`src/rtl/scp_pkg.sv`:
```
// Shared types and default widths for the scratchpad memory arbiter.
package scp_pkg;

  localparam int DEF_ADDR_W  = 32;
  localparam int DEF_DATA_W  = 32;
  localparam int DEF_TIMEOUT = 16;

  typedef enum logic [1:0] {
    IDLE  = 2'd0,
    ISSUE = 2'd1,
    RESP  = 2'd2
  } state_e;

  typedef enum logic [1:0] {
    IFU = 2'd0,
    DMU = 2'd1,
    DBG = 2'd2
  } req_id_e;

endpackage

```
`src/rtl/scp_rr_arb2.sv`:
```
// Two-way round-robin between instruction fetch and data access.
// The pointer remembers which side won last; the other side wins a tie.
module scp_rr_arb2 (
  input  logic clk,
  input  logic rst,
  input  logic req_ifu,
  input  logic req_dmu,
  input  logic advance,
  output logic gnt_ifu,
  output logic gnt_dmu
);

  // Reset value 1 ("dmu won last") so the first tie goes to ifu.
  logic last_dmu_q, last_dmu_d;

  // Grant: a lone requester wins outright, a tie goes to the side not served last.
  always_comb begin
    gnt_ifu = 1'b0;
    gnt_dmu = 1'b0;
    if (req_ifu && req_dmu) begin
      gnt_ifu = last_dmu_q;
      gnt_dmu = !last_dmu_q;
    end else begin
      gnt_ifu = req_ifu;
      gnt_dmu = req_dmu;
    end
  end

  // Pointer moves only when the parent commits an ifu/dmu grant.
  always_comb begin
    last_dmu_d = last_dmu_q;
    if (advance && (gnt_ifu || gnt_dmu)) begin
      last_dmu_d = gnt_dmu;
    end
  end

  // Pointer register.
  always_ff @(posedge clk or negedge rst) begin
    if (!rst) begin
      last_dmu_q <= 1'b1;
    end else begin
      last_dmu_q <= last_dmu_d;
    end
  end

endmodule

```
`src/rtl/scp_mem_arbiter.sv`:
```
// Arbitrates fetch, data and debug masters onto one single-port memory.
// One access in flight at a time: IDLE grants, ISSUE waits for mem_rdy
// (or times out), RESP returns a one-cycle ack to the granted master.
module scp_mem_arbiter
  import scp_pkg::*;
#(
  parameter int ADDR_W  = DEF_ADDR_W,
  parameter int DATA_W  = DEF_DATA_W,
  parameter int TIMEOUT = DEF_TIMEOUT
) (
  input  logic                clk,
  input  logic                rst,
  input  logic                ifu_req,
  input  logic [ADDR_W-1:0]   ifu_addr,
  output logic                ifu_ack,
  output logic [DATA_W-1:0]   ifu_rdata,
  input  logic                dmu_req,
  input  logic                dmu_we,
  input  logic [ADDR_W-1:0]   dmu_addr,
  input  logic [DATA_W-1:0]   dmu_wdata,
  input  logic [DATA_W/8-1:0] dmu_be,
  output logic                dmu_ack,
  output logic [DATA_W-1:0]   dmu_rdata,
  input  logic                dbg_req,
  input  logic                dbg_we,
  input  logic [ADDR_W-1:0]   dbg_addr,
  input  logic [DATA_W-1:0]   dbg_wdata,
  output logic                dbg_ack,
  output logic [DATA_W-1:0]   dbg_rdata,
  output logic                mem_req,
  output logic                mem_we,
  output logic [ADDR_W-1:0]   mem_addr,
  output logic [DATA_W-1:0]   mem_wdata,
  output logic [DATA_W/8-1:0] mem_be,
  input  logic                mem_rdy,
  input  logic [DATA_W-1:0]   mem_rdata,
  output logic                busy,
  output logic                err
);

  localparam int BE_W  = DATA_W / 8;
  localparam int CNT_W = $clog2(TIMEOUT);
  localparam logic [CNT_W-1:0] CNT_LAST = CNT_W'(TIMEOUT - 1);

  state_e              state_q, state_d;
  req_id_e             id_q, id_d;
  logic                we_q, we_d;
  logic [ADDR_W-1:0]   addr_q, addr_d;
  logic [DATA_W-1:0]   wdata_q, wdata_d;
  logic [BE_W-1:0]     be_q, be_d;
  logic [CNT_W-1:0]    cnt_q, cnt_d;
  logic                err_q, err_d;
  logic [DATA_W-1:0]   ifu_rdata_q, ifu_rdata_d;
  logic [DATA_W-1:0]   dmu_rdata_q, dmu_rdata_d;
  logic [DATA_W-1:0]   dbg_rdata_q, dbg_rdata_d;

  logic                gnt_ifu, gnt_dmu;
  logic                rd_load;
  logic [DATA_W-1:0]   rd_val;

  // Debug overrides the round-robin, so the pointer only advances when dbg is quiet.
  scp_rr_arb2 u_rr (
    .clk     (clk),
    .rst     (rst),
    .req_ifu (ifu_req),
    .req_dmu (dmu_req),
    .advance ((state_q == IDLE) && !dbg_req),
    .gnt_ifu (gnt_ifu),
    .gnt_dmu (gnt_dmu)
  );

  // Next-state, command capture, timeout count and read-data capture.
  // NOTE: every signal gets a default first so no path leaves it unassigned (no latch).
  always_comb begin
    state_d     = state_q;
    id_d        = id_q;
    we_d        = we_q;
    addr_d      = addr_q;
    wdata_d     = wdata_q;
    be_d        = be_q;
    cnt_d       = cnt_q;
    err_d       = 1'b0;
    ifu_rdata_d = ifu_rdata_q;
    dmu_rdata_d = dmu_rdata_q;
    dbg_rdata_d = dbg_rdata_q;
    rd_load     = 1'b0;
    rd_val      = '0;

    case (state_q)
      IDLE: begin
        cnt_d = '0;
        if (dbg_req) begin
          id_d    = DBG;
          we_d    = dbg_we;
          addr_d  = dbg_addr;
          wdata_d = dbg_wdata;
          be_d    = '1;
          state_d = ISSUE;
        end else if (gnt_ifu) begin
          id_d    = IFU;
          we_d    = 1'b0;
          addr_d  = ifu_addr;
          wdata_d = '0;
          be_d    = '1;
          state_d = ISSUE;
        end else if (gnt_dmu) begin
          id_d    = DMU;
          we_d    = dmu_we;
          addr_d  = dmu_addr;
          wdata_d = dmu_wdata;
          be_d    = dmu_be;
          state_d = ISSUE;
        end
      end
      ISSUE: begin
        if (mem_rdy) begin
          rd_load = 1'b1;
          rd_val  = we_q ? '0 : mem_rdata;
          state_d = RESP;
        end else if (cnt_q == CNT_LAST) begin
          rd_load = 1'b1;
          err_d   = 1'b1;
          state_d = RESP;
        end else begin
          cnt_d = cnt_q + 1'b1;
        end
      end
      RESP:    state_d = IDLE;
      default: state_d = IDLE;
    endcase

    if (rd_load) begin
      case (id_q)
        IFU:     ifu_rdata_d = rd_val;
        DMU:     dmu_rdata_d = rd_val;
        default: dbg_rdata_d = rd_val;
      endcase
    end
  end

  // State and datapath registers; reset abandons any access in flight.
  // NOTE: non-blocking assignments so every flop samples pre-edge values.
  always_ff @(posedge clk or negedge rst) begin
    if (!rst) begin
      state_q     <= IDLE;
      id_q        <= IFU;
      we_q        <= 1'b0;
      addr_q      <= '0;
      wdata_q     <= '0;
      be_q        <= '0;
      cnt_q       <= '0;
      err_q       <= 1'b0;
      ifu_rdata_q <= '0;
      dmu_rdata_q <= '0;
      dbg_rdata_q <= '0;
    end else begin
      state_q     <= state_d;
      id_q        <= id_d;
      we_q        <= we_d;
      addr_q      <= addr_d;
      wdata_q     <= wdata_d;
      be_q        <= be_d;
      cnt_q       <= cnt_d;
      err_q       <= err_d;
      ifu_rdata_q <= ifu_rdata_d;
      dmu_rdata_q <= dmu_rdata_d;
      dbg_rdata_q <= dbg_rdata_d;
    end
  end

  // Outputs decode straight from state, so reset drops mem_req and acks at once.
  assign mem_req   = (state_q == ISSUE);
  assign mem_we    = we_q;
  assign mem_addr  = addr_q;
  assign mem_wdata = wdata_q;
  assign mem_be    = be_q;
  assign busy      = (state_q != IDLE);
  assign err       = (state_q == RESP) && err_q;
  assign ifu_ack   = (state_q == RESP) && (id_q == IFU);
  assign dmu_ack   = (state_q == RESP) && (id_q == DMU);
  assign dbg_ack   = (state_q == RESP) && (id_q == DBG);
  assign ifu_rdata = ifu_rdata_q;
  assign dmu_rdata = dmu_rdata_q;
  assign dbg_rdata = dbg_rdata_q;

endmodule

```
`config.mk`:
```
export PLATFORM = ihp-sg13g2
export DESIGN_NAME = scp_mem_arbiter
export DESIGN_NICKNAME = d
export VERILOG_FILES = /design/src/rtl/scp_pkg.sv /design/src/rtl/scp_rr_arb2.sv /design/src/rtl/scp_mem_arbiter.sv
export SDC_FILE = /design/constraint.sdc
export NUM_CORES = 1
export LEC_CHECK = 0
export ABC_AREA = 1
export BUFFER_PORTS_ARGS = -buffer_cell sg13g2_buf_2
export CAP_MARGIN = 20
export CORE_UTILIZATION = 50
export CTS_CLUSTER_SIZE = 8
export DETAILED_ROUTE_END_ITERATION = 7
export PLACE_DENSITY_LB_ADDON = 0.15
export RECOVER_POWER = 25
export SKIP_CTS_REPAIR_TIMING = 1
export SLEW_MARGIN = 20
export SYNTH_ARGS = -nofsm -noshare
export SYNTH_HDL_FRONTEND = slang
export SYNTH_SLANG_ARGS = --single-unit
```
`constraint.sdc`:
```
create_clock -name clk -period 2.02 [get_ports clk]
set_clock_uncertainty 0.1 [all_clocks]
set_input_delay 0.404 -clock clk [delete_from_list [all_inputs] [get_ports clk]]
set_output_delay 0.404 -clock clk [all_outputs]
set_load 0.02 [all_outputs]
```
==> impl_results.rst <==
.. list-table::
   :header-rows: 1

   * - Metric
     - Value
   * - Relative area change from synthesis to final layout
     - 32.5%
   * - Kind of end point of the critical path
     - output port
   * - Total of flip-flops plus latches after synthesis
     - between 150 and 200
   * - Primary flip-flop cell chosen by synthesis mapping
     - dfrbpq_1
   * - Total iterations of the first detailed-routing run
     - 5
   * - Total of endpoints with negative setup slack in the final report
     - 0
   * - Delay of the slowest critical-path stage
     - 0.35 ns
   * - Mean number of vias per cell
     - 5.62
   * - Crit-path most repeated cell
     - nor2b_1
   * - Global-route wire length before repair
     - 62100 um
   * - Max Slew Vio Count
     - 0
   * - DPL Wire Length
     - roughly 34000 um
   * - TritonCTS clock tree
     - done
   * - H-tree lvl count
     - 5
   * - Clock tree buffer depth
     - 3
   * - Std-Cell Rows
     - 47
   * - Hold/Removal Path Class
     - primary input to register
   * - Portion of the post-synthesis area used by sequential elements
     - 0.533
   * - FILL cells
     - 1624
   * - Antenna fix cells
     - 0
   * - Effective utilization at floorplan
     - 0.507
   * - Path type of the worst setup path
     - register to output port
   * - Setup total negative slack
     - 0 ns
   * - IO Count
     - 375
   * - Leakage component of the power
     - ~0.8 uW
   * - Min cycle time layout
     - about 1.8 ns
   * - Mapped Nets
     - between 1000 and 1500
   * - Largest driver fanout on the critical path
     - 8
   * - Clock Pin Slew Worst Setup and Hold Paths
     - approximately 0.03 ns
   * - Cell type of the slowest stage on the worst timing path
     - nor2b_1
   * - GRT overflow
     - 0
   * - Count of clock tree sinks
     - approximately 180
   * - Pre-CTS WS
     - about 0.3 ns
   * - Max-fanout violation count
     - 1
   * - Vias post-DR
     - roughly 8700
   * - Fraction of final layout cells sized beyond drive strength 1
     - 0.360
   * - Vias in the first global route
     - 9197
   * - Most numerous cell in the Yosys netlist
     - nand2_1
   * - Number of port buffers
     - ~370
   * - Violations in the final reports
     - max-fanout violations
   * - Avg Inst Size Synth
     - roughly 15 um^2
   * - Clk Latency, worst-skew pair
     - ~0.37 ns
   * - Worst slew margin relative to its limit
     - 0.852
   * - Count of cell types in the netlist
     - 20
   * - Worst-margin pin slew
     - 0.371 ns
   * - Run status
     - complete, but fails checks
   * - Critical Path, Cell by Cell
     - nor2b_1 > nor2b_1 > buf_2
   * - Peak ir drop on the vdd network
     - 13.6 mV
   * - # nets final
     - about 1700
   * - Sequential Area
     - 8570 um^2
   * - Crit path launch type
     - register
   * - Pin count of the biggest net entering global routing
     - 17
   * - Vertical die dimension
     - roughly 210 um
   * - Post-route DRC violation count
     - 0
   * - Area of the multi-input gates
     - ~6000 um^2
   * - Crit path setup slack, layout
     - around 0.24 ns
   * - Area of the die
     - 45900 um^2
   * - Reg-to-reg critical path startpoint
     - cnt_q[0]
   * - Std-Cell Core Area
     - between 30000 and 40000 um^2
   * - Root buffer selected by CTS
     - buf_8
   * - Most frequent cells after synthesis
     - 214 x nand2_1, 175 x dfrbpq_1, 167 x nand3_1
   * - Unrepaired setup endpoints after global routing
     - no
   * - Gate Count Post-Synth
     - around 1000
   * - Routability Congestion
     - around 0.63
   * - Post-Route WL
     - 41600 um
   * - Top-area cell type share of the netlist area
     - 0.533
   * - Portion of the clock cycle consumed by the worst path in the final layout
     - 0.883
   * - Violation count after the first detailed-routing iteration
     - about 370
   * - Inserted tap cell count
     - 0
   * - Mean routed wirelength per cell
     - around 27 um
   * - Worst EP required
     - 1.52 ns
   * - Ranking of synthesized cells by area
     - dfrbpq_1 53%, nand2_1 9.7%, nand3_1 9.4%
   * - Synthesized area
     - between 15000 and 20000 um^2
   * - FMAX
     - between 0.5 and 0.6 GHz
   * - Arrival time of the worst setup path
     - about 1.3 ns
   * - Power density over cell area
     - ~680 nW/um^2
   * - Horizontal extent of the die
     - between 200 and 250 um
   * - First element of the critical path
     - id_q[0]
   * - Count of antenna-violating nets left after detailed routing
     - 0
   * - Num CTS Buffers
     - 49
   * - Maximum Capacitance Violations
     - 0
   * - Global-route usage over all layers
     - 0.119
   * - Top cell type by total area after synthesis
     - dfrbpq_1
   * - Min-Delay Startpoint
     - mem_rdy
   * - Number of antenna violations at the first check in global routing
     - 0
   * - Hold Vio Cnt, Final
     - 0
   * - Number of warning messages in the yosys log
     - 1
metal layers:
metal	vias up	wire length, um	GRT usage
Metal5	-	43	0
Metal2	3980	19800	0.271
Metal4	6	1550	0.00318
Metal3	207	20200	0.209
Metal1	4487	-	-
registers in the layout, summed over array words and instances (netlist names):
name / flops
dmu_rdata: 32
mem_addr: 32
dbg_rdata: 32
u_rr.last_dmu_q: 1
cnt_q: 4
mem_wdata: 32
err_q: 1
ifu_rdata: 32
id_q: 2
mem_be: 4
state_q: 2
mem_we: 1
layout make-up:
type / instances / area share
multi-input combinational: 671 / 0.284
inverter: 117 / 0.0305
clock inverter: 15 / 0.00383
sequential: 175 / 0.403
timing repair buffer: 517 / 0.209
clock buffer: 49 / 0.0706
worst max-delay path: cells and delay by family (launching register included):
kind	cells	cell delay, ns
buf+inv	1	0.14
flops	1	0.21
simple gates	2	0.57
power by group:
group	total, uW	switching, uW	internal (uW)
Clock	3490	1120	2370
Combinational	4080	2590	1490
Sequential	6920	512	6410
Total	14500	4230	10300
logic make-up (layout without fill, tap and decap cells):
logic type | after synthesis | in the layout | synth area share
AOI/OAI and AO/OA | 139 | 139 | 0.0830
and+or+nand+nor | 532 | 532 | 0.293
buffers and inverters | 191 | 698 | 0.0904
DFF | 175 | 175 | 0.533
placed cells by master, fill, tap and decap left out, drive strengths merged:
cell type	n
nand4	1
inv	132
nor2b	38
nor2	9
nand3	167
nand2	310
dfrbpq	175
buf	566
o21ai	100
a22oi	37
a21o	2
nor3	6
nand2b	1
path summary, 6_finish.rpt:
path	to	slack [ns]	depth (start not counted)
worst max-delay path	dmu_ack	0.24	3
worst max register to register	dbg_rdata[26]	0.40	9
worst min register to register	dbg_rdata[4]	0.19	2
worst min-delay path	err_q	0.07	2
min in group asynchronous	mem_addr[26]	0.27	1
max in group asynchronous	dbg_rdata[10]	0.75	4
through the flow:
| step | cell area [um^2] | power, uW | std cells | hold slack [ns] | utilization |
|---|---|---|---|---|---|
| after floorplan | 16100 | 9290 | 1037 | 0.187 | - |
| after global placement | 19700 | 11000 | 1479 | 0.176 | 0.622 |
| after detailed placement | 19700 | 11100 | 1480 | 0.178 | 0.622 |
| after CTS | 21300 | 14600 | 1544 | 0.0520 | 0.672 |
| after global routing | 21300 | 15200 | 1544 | 0.0515 | 0.671 |
| final | 21300 | 14500 | 1544 | 0.0711 | 0.671 |
Power figures use the tool's default switching activity.
